File: config.mk
export PLATFORM = ihp-sg13g2
export DESIGN_NAME = mem_stage_bus
export DESIGN_NICKNAME = d
export VERILOG_FILES = /design/src/rtl/mem_pkg.sv /design/src/rtl/mem_lane_align.sv /design/src/rtl/mem_stage_bus.sv
export SDC_FILE = /design/constraint.sdc
export NUM_CORES = 1
export LEC_CHECK = 0
export BUFFER_PORTS_ARGS = -buffer_cell sg13g2_buf_1
export CORE_ASPECT_RATIO = 0.6
export CORE_MARGIN = 24
export CORE_UTILIZATION = 58
export CTS_BUF_LIST = sg13g2_buf_8
export DETAILED_ROUTE_END_ITERATION = 16
export GPL_TIMING_DRIVEN = 0
export PLACE_DENSITY = 0.92
export SLEW_MARGIN = 10
export SYNTH_ARGS = -nofsm -noshare
export SYNTH_HDL_FRONTEND = slang
export SYNTH_HIERARCHICAL = 1
export SYNTH_SLANG_ARGS = --single-unit
export TNS_END_PERCENT = 50
File: constraint.sdc
create_clock -name clk -period 3.03 [get_ports clk]
set_input_delay 0.606 -clock clk [delete_from_list [all_inputs] [get_ports clk]]
set_output_delay 0.606 -clock clk [all_outputs]
set_load 0.05 [all_outputs]
File: src/rtl/mem_pkg.sv
// Shared types for the memory-access stage: access-size encodings, FSM states,
// the captured request control word and a lane-count helper.
package mem_pkg;

  typedef enum logic [1:0] {
    MT_WORD  = 2'b00,
    MT_HALF  = 2'b01,
    MT_BYTE  = 2'b10,
    MT_DWORD = 2'b11
  } mem_type_e;

  typedef enum logic [1:0] {
    S_IDLE = 2'd0,
    S_REQ  = 2'd1,
    S_WAIT = 2'd2,
    S_DONE = 2'd3
  } state_e;

  // Control bits latched when an access is accepted; held for the whole transaction.
  typedef struct packed {
    logic      we;
    mem_type_e mtype;
    logic      sext;
  } req_ctl_t;

  function automatic int lane_count(input int data_w);
    return data_w / 8;
  endfunction

endpackage

File: src/rtl/mem_lane_align.sv
// Combinational lane logic: alignment check, store byte enables and lane-replicated
// store data, and load byte-lane extraction with sign/zero extension.
module mem_lane_align
  import mem_pkg::*;
#(
  parameter int DATA_W = 32,
  parameter int LANES  = lane_count(DATA_W),
  parameter int LB     = $clog2(LANES)
) (
  input  mem_type_e              st_type,
  input  logic [2:0]             st_addr_lo,
  input  logic [DATA_W-1:0]      st_wdata,
  output logic                   misalign,
  output logic [LANES-1:0]       st_be,
  output logic [DATA_W-1:0]      st_wdata_rep,
  input  mem_type_e              ld_type,
  input  logic                   ld_sext,
  input  logic [LB-1:0]          ld_lane,
  input  logic [DATA_W-1:0]      ld_rdata,
  output logic [DATA_W-1:0]      ld_data
);

  logic [LB-1:0]           st_lane;
  logic [LANES-1:0][7:0]   rep;
  logic [DATA_W-1:0]       sh;
  logic [DATA_W-1:0]       word_ext;

  assign st_lane = st_addr_lo[LB-1:0];

  // Alignment check and byte enables; dword is only legal on a 64-bit bus.
  always_comb begin
    misalign = 1'b0;
    st_be    = '1;
    case (st_type)
      MT_BYTE:  st_be = LANES'(1) << st_lane;
      MT_HALF: begin
        misalign = st_addr_lo[0];
        st_be    = LANES'(2'b11) << st_lane;
      end
      MT_WORD: begin
        misalign = |st_addr_lo[1:0];
        st_be    = LANES'(4'hF) << st_lane;
      end
      default: begin
        misalign = (DATA_W != 64) || (|st_addr_lo);
        st_be    = '1;
      end
    endcase
  end

  // Each lane repeats the low bytes of the store data at the access size.
  for (genvar i = 0; i < LANES; i++) begin : g_lane
    assign rep[i] = (st_type == MT_BYTE) ? st_wdata[7:0] :
                    (st_type == MT_HALF) ? st_wdata[(i%2)*8 +: 8] :
                    (st_type == MT_WORD) ? st_wdata[(i%4)*8 +: 8] :
                                           st_wdata[i*8 +: 8];
  end
  assign st_wdata_rep = rep;

  assign sh = ld_rdata >> {ld_lane, 3'b000};

  if (DATA_W == 64) begin : g_w64
    assign word_ext = {{(DATA_W-32){ld_sext & sh[31]}}, sh[31:0]};
  end else begin : g_w32
    assign word_ext = sh;
  end

  // Load data: selected lane already at bit 0, extend to the full bus width.
  always_comb begin
    case (ld_type)
      MT_BYTE: ld_data = {{(DATA_W-8){ld_sext & sh[7]}}, sh[7:0]};
      MT_HALF: ld_data = {{(DATA_W-16){ld_sext & sh[15]}}, sh[15:0]};
      MT_WORD: ld_data = word_ext;
      default: ld_data = sh;
    endcase
  end

endmodule

File: src/rtl/mem_stage_bus.sv
// Memory-access pipeline stage: accepts a load/store from EX/MEM, runs it over a
// req/gnt/rvalid bus, stalls upstream while busy and returns aligned load data.
module mem_stage_bus
  import mem_pkg::*;
#(
  parameter int DATA_W    = 32,
  parameter int ADDR_W    = 14,
  parameter int TIMEOUT   = 255,
  localparam int NUM_LANES = DATA_W / 8
) (
  input  logic                  clk,
  input  logic                  reset,
  input  logic                  ex_valid,
  input  logic                  mem_rd,
  input  logic                  mem_wr,
  input  logic [1:0]            mem_type,
  input  logic                  mem_sext,
  input  logic [DATA_W-1:0]     addr,
  input  logic [DATA_W-1:0]     wdata,
  output logic                  stall,
  output logic [DATA_W-1:0]     rdata,
  output logic                  rdata_valid,
  output logic                  align_err,
  output logic                  bus_err,
  output logic                  bus_req,
  output logic                  bus_we,
  output logic [ADDR_W-1:0]     bus_addr,
  output logic [NUM_LANES-1:0]  bus_be,
  output logic [DATA_W-1:0]     bus_wdata,
  input  logic                  bus_gnt,
  input  logic                  bus_rvalid,
  input  logic [DATA_W-1:0]     bus_rdata
);

  localparam int LB = $clog2(NUM_LANES);

  state_e                 state, state_nxt;
  req_ctl_t               cap_ctl;
  logic [ADDR_W-1:0]      cap_addr;
  logic [NUM_LANES-1:0]   cap_be;
  logic [DATA_W-1:0]      cap_wdata;
  logic                   cap_err;
  logic [7:0]             cnt;
  logic                   access, misalign, legal, is_idle, timed_out;
  logic [NUM_LANES-1:0]   st_be;
  logic [DATA_W-1:0]      st_wdata, ld_data;

  if (ADDR_W < DATA_W) begin : g_addr_drop
    logic unused_addr_hi;
    assign unused_addr_hi = ^addr[DATA_W-1:ADDR_W];
  end

  // Reset gates the combinational outputs too, so nothing is visible during reset.
  assign access    = reset & ex_valid & (mem_rd ^ mem_wr);
  assign is_idle   = (state == S_IDLE);
  assign legal     = access & ~misalign;
  assign align_err = is_idle & access & misalign;
  assign stall     = (is_idle & legal) | (state == S_REQ) | (state == S_WAIT);
  // A read beat in the final wait cycle still wins over the timeout.
  assign timed_out = (cnt == 8'(TIMEOUT)) & ~bus_rvalid;

  assign bus_req     = (state == S_REQ);
  assign bus_we      = bus_req & cap_ctl.we;
  assign bus_addr    = bus_req ? {cap_addr[ADDR_W-1:LB], {LB{1'b0}}} : '0;
  assign bus_be      = bus_req ? (cap_ctl.we ? cap_be : '1) : '0;
  assign bus_wdata   = bus_we ? cap_wdata : '0;
  assign rdata_valid = (state == S_DONE) & ~cap_ctl.we;
  assign bus_err     = (state == S_DONE) & cap_err;

  mem_lane_align #(.DATA_W(DATA_W)) u_align (
    .st_type      (mem_type_e'(mem_type)),
    .st_addr_lo   (addr[2:0]),
    .st_wdata     (wdata),
    .misalign     (misalign),
    .st_be        (st_be),
    .st_wdata_rep (st_wdata),
    .ld_type      (cap_ctl.mtype),
    .ld_sext      (cap_ctl.sext),
    .ld_lane      (cap_addr[LB-1:0]),
    .ld_rdata     (bus_rdata),
    .ld_data      (ld_data)
  );

  // State register; async reset aborts any transaction in flight.
  always_ff @(posedge clk or negedge reset) begin
    if (!reset) state <= S_IDLE;
    else        state <= state_nxt;
  end

  // Next-state: stores are posted at grant, loads wait for data or timeout.
  always_comb begin
    state_nxt = state;
    case (state)
      S_IDLE: if (legal) state_nxt = S_REQ;
      S_REQ:  if (bus_gnt) state_nxt = cap_ctl.we ? S_DONE : S_WAIT;
      S_WAIT: if (bus_rvalid || timed_out) state_nxt = S_DONE;
      default: state_nxt = S_IDLE;
    endcase
  end

  // Request capture, timeout counter and load result register.
  always_ff @(posedge clk or negedge reset) begin
    if (!reset) begin
      cap_ctl   <= '0;
      cap_addr  <= '0;
      cap_be    <= '0;
      cap_wdata <= '0;
      cap_err   <= 1'b0;
      cnt       <= '0;
      rdata     <= '0;
    end else begin
      case (state)
        S_IDLE: if (legal) begin
          cap_ctl.we    <= mem_wr;
          cap_ctl.mtype <= mem_type_e'(mem_type);
          cap_ctl.sext  <= mem_sext;
          cap_addr      <= addr[ADDR_W-1:0];
          cap_be        <= st_be;
          cap_wdata     <= st_wdata;
          cap_err       <= 1'b0;
        end
        S_REQ: if (bus_gnt) cnt <= '0;
        S_WAIT: begin
          if (bus_rvalid) begin
            rdata <= ld_data;
          end else if (timed_out) begin
            rdata   <= '0;
            cap_err <= 1'b1;
          end else begin
            cnt <= cnt + 8'd1;
          end
        end
        default: ;
      endcase
    end
  end

endmodule

==> run summary, run 1 <==
total congestion overflow: 0
CP endpoint kind: flip-flop
dpl hpwl: 22410 µm
H-tree depth: 4
FF-to-FF Start: cap_addr[1]$_DFFE_PN0P_
status: finished with violations
fin crit share: 0.8761
WL Metal4: 1813 µm
Remaining DRCs: 0
Seq/Total Area, Yosys: 0.4620
final worst setup slack: 0.3753 ns
CTS tree: built
fmax: 0.3767 GHz
Arrival @ worst endpoint: 2.77 ns
post-route antenna net violation count: 0
fill count: 730
Max Cap Violations: 0
drt wl/cell: 32.58 µm
Hold Crit Class: flip-flop to flip-flop
gpl congestion: 0.5806
Final Setup Violations: 0
Syn. warnings: 4
via count: 5302
pre-CTS setup slack: 0.1310 ns
max-fanout violation count: 1
Slew Limit Headroom: 0.8114
hold-fix buffers at CTS: 0
Yosys cell types: 31
TAP cells: 0
initial core utilization: 0.6090
pwr dens: 475.0 nW/µm²
ranking of synthesized cells by area: dfrbpq_1 46%, mux2_1 16%, and2_1 7.6%
Yosys top cell area share: 0.4620
core area: 16890 µm²
Final min period: 2.655 ns
Metal3 Wirelength: 11760 µm
critical path type: primary input to flip-flop
antenna cells: 0
number of global-route vias before repair: 5466
Leak: 0.3716 µW
drt pass-1 iters: 5
Slew Limit Fails: 0
largest net degree at the start of global routing: 17
Nets: 933
post-cts resize count: 0
vias per cell: 6.312
CP Launch Type: primary input
# port buffers: 172
maximum vdd drop: 0.007925 V
Post-CTS Setup Inserts: 0
CTS buffer count: 17
RR Endpoint: rdata[20]$_DFFE_PN0P_
DR top layer: Metal5
IO Count: 194
Routed Wire Length: 27370 µm
Clock Sinks: 97
CP endpoint: cap_wdata[3]$_DFFE_PN0P_
reg-to-reg slack, setup: 1.23 ns
unrepaired setup endpoints after global routing: no
final clock skew: 0.007310 ns
setup TNS: 0 ns
Syn Area/Cell: 17.58 µm²
Longest Clk Path Bufs: 2
routed length on Metal2: 13570 µm
cell area after synthesis: 10290 µm²
worst-skew pair later-pin latency: 0.23 ns
CP Max Fanout: 8
Die Ht: 151.2 µm
Layout area overhead: 20.43%
Register-to-Register Path Depth: 10
first-pass GRT wire length: 40620 µm
critical path required time: 3.14 ns
failing checks: fanout limit
FF+latch count, synth: 97
endpoints failing hold: 0
die width: 219.9 µm
initial DRC count: 530
fraction of layout cells with a size suffix above 1: 0.06429
Die ar.: 33240 µm²
Total Routing Usage GR: 0.1099
Root Buffer: buf_8
Rows: 26
Least-Margin Pin Slew: 0.4728 ns
Syn Inst Count: 585
critical path startpoint: reset
Clock Pin Slew Worst Setup and Hold Paths: 0.03 ns
initial antenna violation count: 0
post-synth top area cell: dfrbpq_1
final hold slack: 0.2842 ns
==> cell usage after synthesis (all sizes together) <==
| cell type | number |
|---|---|
| and2 | 86 |
| a21o | 32 |
| nand3 | 2 |
| or2 | 1 |
| nor2b | 31 |
| dfrbpq | 97 |
| mux2 | 92 |
| or3 | 2 |
| xnor2 | 2 |
| buf | 52 |
| nand2 | 26 |
| tielo | 1 |
| o21ai | 42 |
| a22oi | 3 |
| a21oi | 45 |
| nand4 | 1 |
| a221oi | 1 |
| inv | 11 |
| and3 | 3 |
| nand2b | 13 |
| nor2 | 29 |
| nor4 | 1 |
| nor3 | 8 |
| nand3b | 4 |
==> sequential cells by signal (all words and copies together) (netlist names) <==
| name | count |
|---|---|
| cap_ctl | 4 |
| cap_be | 4 |
| rdata | 32 |
| state | 2 |
| cnt | 8 |
| cap_err | 1 |
| cap_wdata | 32 |
| cap_addr | 14 |
==> cells in the final DEF, fill, tap and decap left out, types with 3 or more instances in the layout <==
master      n
buf_4       4
o21ai_1    42
nor3_1      6
inv_1      26
nand2_2     7
and2_1     86
mux2_1     92
a21oi_1    45
nor2b_1    30
dfrbpq_1   97
nand3b_1    4
a21o_1     32
and3_1      3
nand2_1    19
a22oi_1     3
buf_2       8
buf_1     249
buf_8      29
nand2b_1   13
nor2_1     29
==> power breakdown <==
| part | internal [µW] | total [µW] | switching (µW) |
|---|---|---|---|
| clock | 424 | 764 | 340 |
| sequential | 2560 | 2800 | 235 |
| combinational | 871 | 2320 | 1450 |
==> cells by family (layout without fill, tap and decap cells) <==
logic type	count (synthesis)	count (layout)	share of synthesized area
compound gates	123	123	0.1208
xor+xnor	2	2	0.002822
buf+inv	63	317	0.06950
flops	97	97	0.4620
mux	92	92	0.1623
other cells	1	2	0.0007056
simple gates	207	207	0.1819
==> routing by layer <==
| layer | up-vias | global-route usage |
|---|---|---|
| Metal5 | - | 0.0009421 |
| Metal4 | 28 | 0.008408 |
| Metal3 | 316 | 0.1711 |
| Metal2 | 2409 | 0.2733 |
| Metal1 | 2549 | - |
==> final cells by class <==
cell class                 instances  area, µm²  area share
buffer                            52      655.0     0.05288
clock buffer                      17      401.0     0.03237
clock inverter                    15      81.65    0.006591
inverter                          11      59.88    0.004834
multi-input combinational        424       4812      0.3885
sequential                        97       4752      0.3836
tie                                2      14.52    0.001172
timing repair buffer             222       1611      0.1301
==> worst min path at each step <==
stage	startpoint	endpoint	slack (ns)	depth (start not counted)
2_1_floorplan	cap_err$_DFFE_PN0P_	cap_err$_DFFE_PN0P_	0.26	2
3_3_place_gp	cap_err$_DFFE_PN0P_	cap_err$_DFFE_PN0P_	0.28	2
3_5_place_dp	cap_err$_DFFE_PN0P_	cap_err$_DFFE_PN0P_	0.28	2
4_1_cts	cap_err$_DFFE_PN0P_	cap_err$_DFFE_PN0P_	0.29	2
5_1_grt	rdata[17]$_DFFE_PN0P_	rdata[17]$_DFFE_PN0P_	0.32	1
6_report	cap_err$_DFFE_PN0P_	cap_err$_DFFE_PN0P_	0.28	2
==> critical path, stage by stage <==
cell     delay, ns
buf_1         0.05
buf_1         0.12
buf_1         0.22
buf_1         0.25
nand2_1       0.11
or3_1         0.19
nor3_2        0.12
buf_8         0.11
buf_1         0.30
buf_8         0.17
buf_1         0.26
mux2_1        0.24
==> per-stage QoR <==
stage | cells | util | instance area [µm²] | power, µW
detailed placement | 808 | 0.7049 | 11900 | 5080
global placement | 758 | 0.6834 | 11540 | 4907
floorplan | 586 | - | 10290 | 4400
global route | 840 | 0.7335 | 12390 | 6138
finish | 840 | 0.7335 | 12390 | 5883
CTS | 840 | 0.7335 | 12390 | 5868
No activity file was read; power rests on OpenSTA's default activity.
==> run 2: changes to the inputs <==
Settings changed: ABC_AREA set to 1, CORE_UTILIZATION 58 to 35, PLACE_DENSITY 0.92 to 0.61.
==> run summary, run 2 <==
Syn. warnings: 4
Clock Sinks: 97
FF/Latch Area: 4752 µm²
drt wl/cell: 30.09 µm
Post-CTS Setup Inserts: 0
via count: 5198
Longest Clk Path Bufs: 2
initial DRC count: 230
FF+latch count, synth: 97
Multi-input gate area: 4476 µm²
initial core utilization: 0.3672
CTS tree: built
Routed Wire Length: 27560 µm
initial antenna violation count: 0
Final Setup Violations: 0
dpl hpwl: 23190 µm
H-tree depth: 4
top-count cell post-synth: nand2_1
TAP cells: 0
largest family of logic cells by synthesized area: simple AND/OR/NAND/NOR gates
final clock skew: 0.009057 ns
CP Max Fanout: 8
critical path type: primary input to output port
pre-CTS setup slack: -0.1931 ns
fraction of layout cells with a size suffix above 1: 0.06332
mux contribution to synthesized area: 0.1057
Yosys cell types: 28
gpl congestion: 0.5293
fill count: 1727
most frequent cells in the layout: 245 x buf_1, 175 x nand2_1, 97 x dfrbpq_1
Least-Margin Pin Slew: 0.3853 ns
unrepaired setup endpoints after global routing: no
Hold Crit Class: flip-flop to flip-flop
# port buffers: 173
antenna cells: 0
max-fanout violation count: 1
Slew Limit Fails: 0
post-synth top area cell: dfrbpq_1
Arrival @ worst endpoint: 2.20 ns
commonest non-fill, non-tap cell in the layout: buf_1
Die Ht: 178.7 µm
number of global-route vias before repair: 5601
drt pass-1 iters: 4
Layout area overhead: 21.42%
total power: 5750 µW
Synth top cells by count: 175 x nand2_1, 97 x dfrbpq_1, 58 x mux2_1
cell area after synthesis: 9959 µm²
final core utilization: 0.4458
IO Count: 194
Root Buffer: buf_8
fmax: 0.3559 GHz
Inst Count DP: 884
Clock Pin Slew Worst Setup and Hold Paths: 0.04 ns
largest net degree at the start of global routing: 17
die width: 265.8 µm
Final Instance Count excl. Fillers: 916
maximum vdd drop: 0.01210 V
Yosys top cell area share: 0.4772
post-route antenna net violation count: 0
Nets: 1009
Die ar.: 47480 µm²
Total Routing Usage GR: 0.07647
vias per cell: 5.675
XOR/XNOR share of the synthesized area: 0
post-synthesis compound-gate area fraction: 0.07594
ranking of synthesized cells by area: dfrbpq_1 48%, nand2_1 13%, mux2_1 11%
worst-skew pair later-pin latency: 0.24 ns
final worst setup slack: 0.2202 ns
critical path required time: 2.42 ns
Final min period: 2.810 ns
endpoints failing hold: 0
Rows: 33
pwr dens: 475.5 nW/µm²
total congestion overflow: 0
Regs by FF count: cap_wdata x32, rdata x32, cap_addr x14
hold-fix buffers at CTS: 0
Post-synth top flop: dfrbpq_1
Max Cap Violations: 0
Syn Area/Cell: 15.11 µm²
simple-gate portion of the synthesized area: 0.2673
Seq/Total Area, Yosys: 0.4772
Leak: 0.9875 µW
status: finished with violations
Slew Limit Headroom: 0.8463
core area: 27120 µm²
Remaining DRCs: 0
first-pass GRT wire length: 40300 µm
CP Launch Type: primary input
CP endpoint kind: output port
fin crit share: 0.9273
failing checks: fanout limit
CTS buffer count: 17
Syn Inst Count: 659
[run 2: cell count changes in the layout (fill, tap and decap cells not counted), sizes merged, moves of 5 or more]
cell | before | now
a21o | 32 | 0
o21ai | 42 | 32
inv | 26 | 62
nor2b | 31 | 46
nor2 | 29 | 42
a22oi | 3 | 9
mux2 | 92 | 58
nand2b | 13 | 1
nand2 | 26 | 177
buf | 291 | 286
a21oi | 45 | 40
and2 | 86 | 1
nand3 | 2 | 44
[run 2: power breakdown]
group / switching [µW] / internal (µW) / total, µW
combinational: 1510 / 775 / 2280
sequential: 184 / 2500 / 2690
clock: 355 / 425 / 780
total: 2050 / 3700 / 5750
[run 2: path summary, 6_finish.rpt]
check / to / slack, ns / from / depth (start not counted)
min in group asynchronous: rdata[3]$_DFFE_PN0P_ / 0.79 / reset / 2
hold reg to reg: rdata[25]$_DFFE_PN0P_ / 0.29 / rdata[25]$_DFFE_PN0P_ / 2
hold / removal: rdata[25]$_DFFE_PN0P_ / 0.29 / rdata[25]$_DFFE_PN0P_ / 2
max in group asynchronous: cnt[4]$_DFFE_PN0P_ / 1.68 / reset / 4
setup reg to reg: rdata[20]$_DFFE_PN0P_ / 1.48 / cap_addr[1]$_DFFE_PN0P_ / 11
setup / recovery: stall / 0.22 / reset / 12
[run 2: final cells by class]
cell class | instances | area share
plain buffers | 45 | 0.03751
clock buffers | 17 | 0.03316
clock inverters | 15 | 0.006752
inverters | 47 | 0.02281
multi-input cells | 469 | 0.3701
flip-flops and latches | 97 | 0.3929
tie cells | 2 | 0.001200
repair buffers | 224 | 0.1355
[run 2: kinds of logic after synthesis]
family | count (synthesis)
buffers and inverters | 92
AOI/OAI and AO/OA | 81
DFF | 97
other | 1
and+or+nand+nor | 330
muxes | 58
[run 2: per-layer routing]
metal	global-route usage	routed length [µm]	vias to the layer above
Metal4	0	512	2
Metal5	0	8	-
Metal1	-	-	2706
Metal3	0.1387	13580	68
Metal2	0.1701	13460	2422
[run 2: through the flow]
step / area (µm²) / hold slack [ns] / TNS (ns)
finish: 12090 / 0.2850 / 0
detailed placement: 11590 / 0.2787 / -0.1931
CTS: 12080 / 0.2894 / 0
global placement: 11220 / 0.2743 / -79.76
global route: 12090 / 0.3058 / 0
floorplan: 9967 / 0.2698 / 0
[run 2: worst max-delay path: stages]
cell and delay (ns):
buf_1 0.12, buf_2 0.17, buf_2 0.18, buf_4 0.16, nand3_1 0.11, a21oi_2 0.11
nand3_1 0.09, buf_1 0.17, buf_1 0.12, buf_1 0.15, nand2_1 0.07, buf_2 0.16
[run 2: repair_timing]
item	CTS	global route
endpoints found under the setup margin	1	1
pin swaps	0	0
gates resized for setup	3	3
==> run 3: changes to the inputs <==
Settings changed: CORE_ASPECT_RATIO 0.6 to 0.9, CORE_UTILIZATION 35 to 45, PLACE_DENSITY 0.61 to 0.75.
==> run summary, run 3 (synthesis results as in run 2) <==
final clock skew: 0.008614 ns
initial antenna violation count: 0
IO Count: 194
fraction of layout cells with a size suffix above 1: 0.05985
Multi-input gate area: 4471 µm²
Longest Clk Path Bufs: 2
max-fanout violation count: 1
Slew Limit Fails: 0
commonest non-fill, non-tap cell in the layout: buf_1
Clock Sinks: 97
CTS buffer count: 17
via count: 5170
Post-CTS Setup Inserts: 0
Die Ht: 189.1 µm
slowest CP cell: buf_1
TAP cells: 0
Register-to-Register Path Depth: 12
Die ar.: 38740 µm²
post-route antenna net violation count: 0
total power: 5666 µW
antenna cells: 0
Routed Wire Length: 24670 µm
Final min period: 2.864 ns
Layout area overhead: 21.50%
final hold slack: 0.2846 ns
Leak: 0.6322 µW
Inst Count DP: 887
first-pass GRT wire length: 37500 µm
critical path's most frequent cell: buf_1
drt pass-1 iters: 4
largest net degree at the start of global routing: 17
gpl congestion: 0.5824
most frequent cells in the layout: 250 x buf_1, 175 x nand2_1, 97 x dfrbpq_1
Final Setup Violations: 0
number of global-route vias before repair: 5465
die width: 204.8 µm
Clock Pin Slew Worst Setup and Hold Paths: 0.03 ns
final core utilization: 0.5683
crit path cell chain: buf_1 -> buf_1 -> buf_2 -> buf_2 -> nand3_1 -> a21oi_1 -> nand3_1 -> buf_1 -> buf_1 -> buf_1 -> nand2_1 -> buf_1
CTS tree: built
Hold Crit Class: flip-flop to flip-flop
fmax: 0.3492 GHz
CP Launch Type: primary input
core area: 21290 µm²
initial core utilization: 0.4677
Cell Area, Placed: 11610 µm²
failing checks: fanout limit
status: finished with violations
unrepaired setup endpoints after global routing: no
fin crit share: 0.9451
Metal3 Wirelength: 11660 µm
Rows: 36
Final Cell Area: 12100 µm²
Slew Limit Headroom: 0.8728
# port buffers: 173
maximum vdd drop: 0.006981 V
slowest stage delay, CP: 0.22 ns
Hold Crit Depth: 2
Least-Margin Pin Slew: 0.3188 ns
Regs by FF count: cap_wdata x32, rdata x32, cap_addr x14
Stages on worst setup path: 12
initial DRC count: 299
WP buf/inv: 8
Nets: 1012
H-tree depth: 4
dpl hpwl: 20680 µm
FF/Latch Area: 4752 µm²
fill count: 1214
drt wl/cell: 26.84 µm
Total Routing Usage GR: 0.08607
vias per cell: 5.626
Max Cap Violations: 0
Root Buffer: buf_8
CP Max Fanout: 8
Arrival @ worst endpoint: 2.26 ns
total congestion overflow: 0
pwr dens: 468.2 nW/µm²
critical path type: primary input to output port
worst-skew pair later-pin latency: 0.24 ns
CP endpoint kind: output port
WL Metal4: 930 µm
critical path required time: 2.42 ns
routed length on Metal2: 11920 µm
Final Instance Count excl. Fillers: 919
endpoints failing hold: 0
critical path's top delay family: buffers and inverters
Remaining DRCs: 0
## run 3: per-layer routing
metal | track usage | part of all wire | up-vias
Metal3 | 0.1462 | 0.47 | 135
Metal4 | 0.002711 | 0.038 | 8
Metal5 | 0.001349 | 0.0065 | -
Metal1 | - | - | 2718
Metal2 | 0.1994 | 0.48 | 2309
## run 3: path summary, 6_finish.rpt
| path | end | slack [ns] | from |
|---|---|---|---|
| setup / recovery | stall | 0.17 | reset |
| hold / removal | rdata[24]$_DFFE_PN0P_ | 0.28 | rdata[24]$_DFFE_PN0P_ |
| setup reg to reg | rdata[14]$_DFFE_PN0P_ | 1.54 | cap_ctl[2]$_DFFE_PN0P_ |
| hold reg to reg | rdata[24]$_DFFE_PN0P_ | 0.28 | rdata[24]$_DFFE_PN0P_ |
| max in group asynchronous | cap_wdata[6]$_DFFE_PN0P_ | 1.54 | reset |
| min in group asynchronous | rdata[12]$_DFFE_PN0P_ | 0.73 | reset |
## run 3: final cells by class
| cell class | instances | share of cell area |
|---|---|---|
| Multi-Input combinational cell | 469 | 0.3695 |
| Clock buffer | 17 | 0.03314 |
| Buffer | 45 | 0.03749 |
| Sequential cell | 97 | 0.3927 |
| Tie cell | 2 | 0.001200 |
| Timing Repair Buffer | 227 | 0.1365 |
| Clock inverter | 15 | 0.006748 |
| Inverter | 47 | 0.02279 |
## run 3: timing repair
item                       in CTS  in global routing
cloned                          0                  0
setup endpoints to repair       1                  1
hold buffers                    0                  0
gates resized for setup         1                  1
## run 3: metrics by stage
step | setup TNS [ns] | setup WS (ns)
after detailed placement | -0.03069 | -0.03069
after global placement | -58.00 | -1.392
after global routing | 0 | 0.005641
after floorplan | 0 | 0.9600
after CTS | 0 | 0.04998
final | 0 | 0.1662
## run 3: where the power goes
part	internal (µW)	total (µW)	switching, µW
clock	424	750	326
sequential	2500	2690	187
combinational	772	2220	1450
## run 3: worst register-to-register path, stage delays in order, from the launching register on
cell and delay [ns]:
dfrbpq_1 0.22, inv_4 0.04, nor2_2 0.18, inv_4 0.06, buf_1 0.15, nor2_2 0.07, nand3_1 0.09, buf_4 0.11
buf_8 0.08, buf_1 0.15, nand2_1 0.08, nand2_1 0.08, nand2_1 0.05
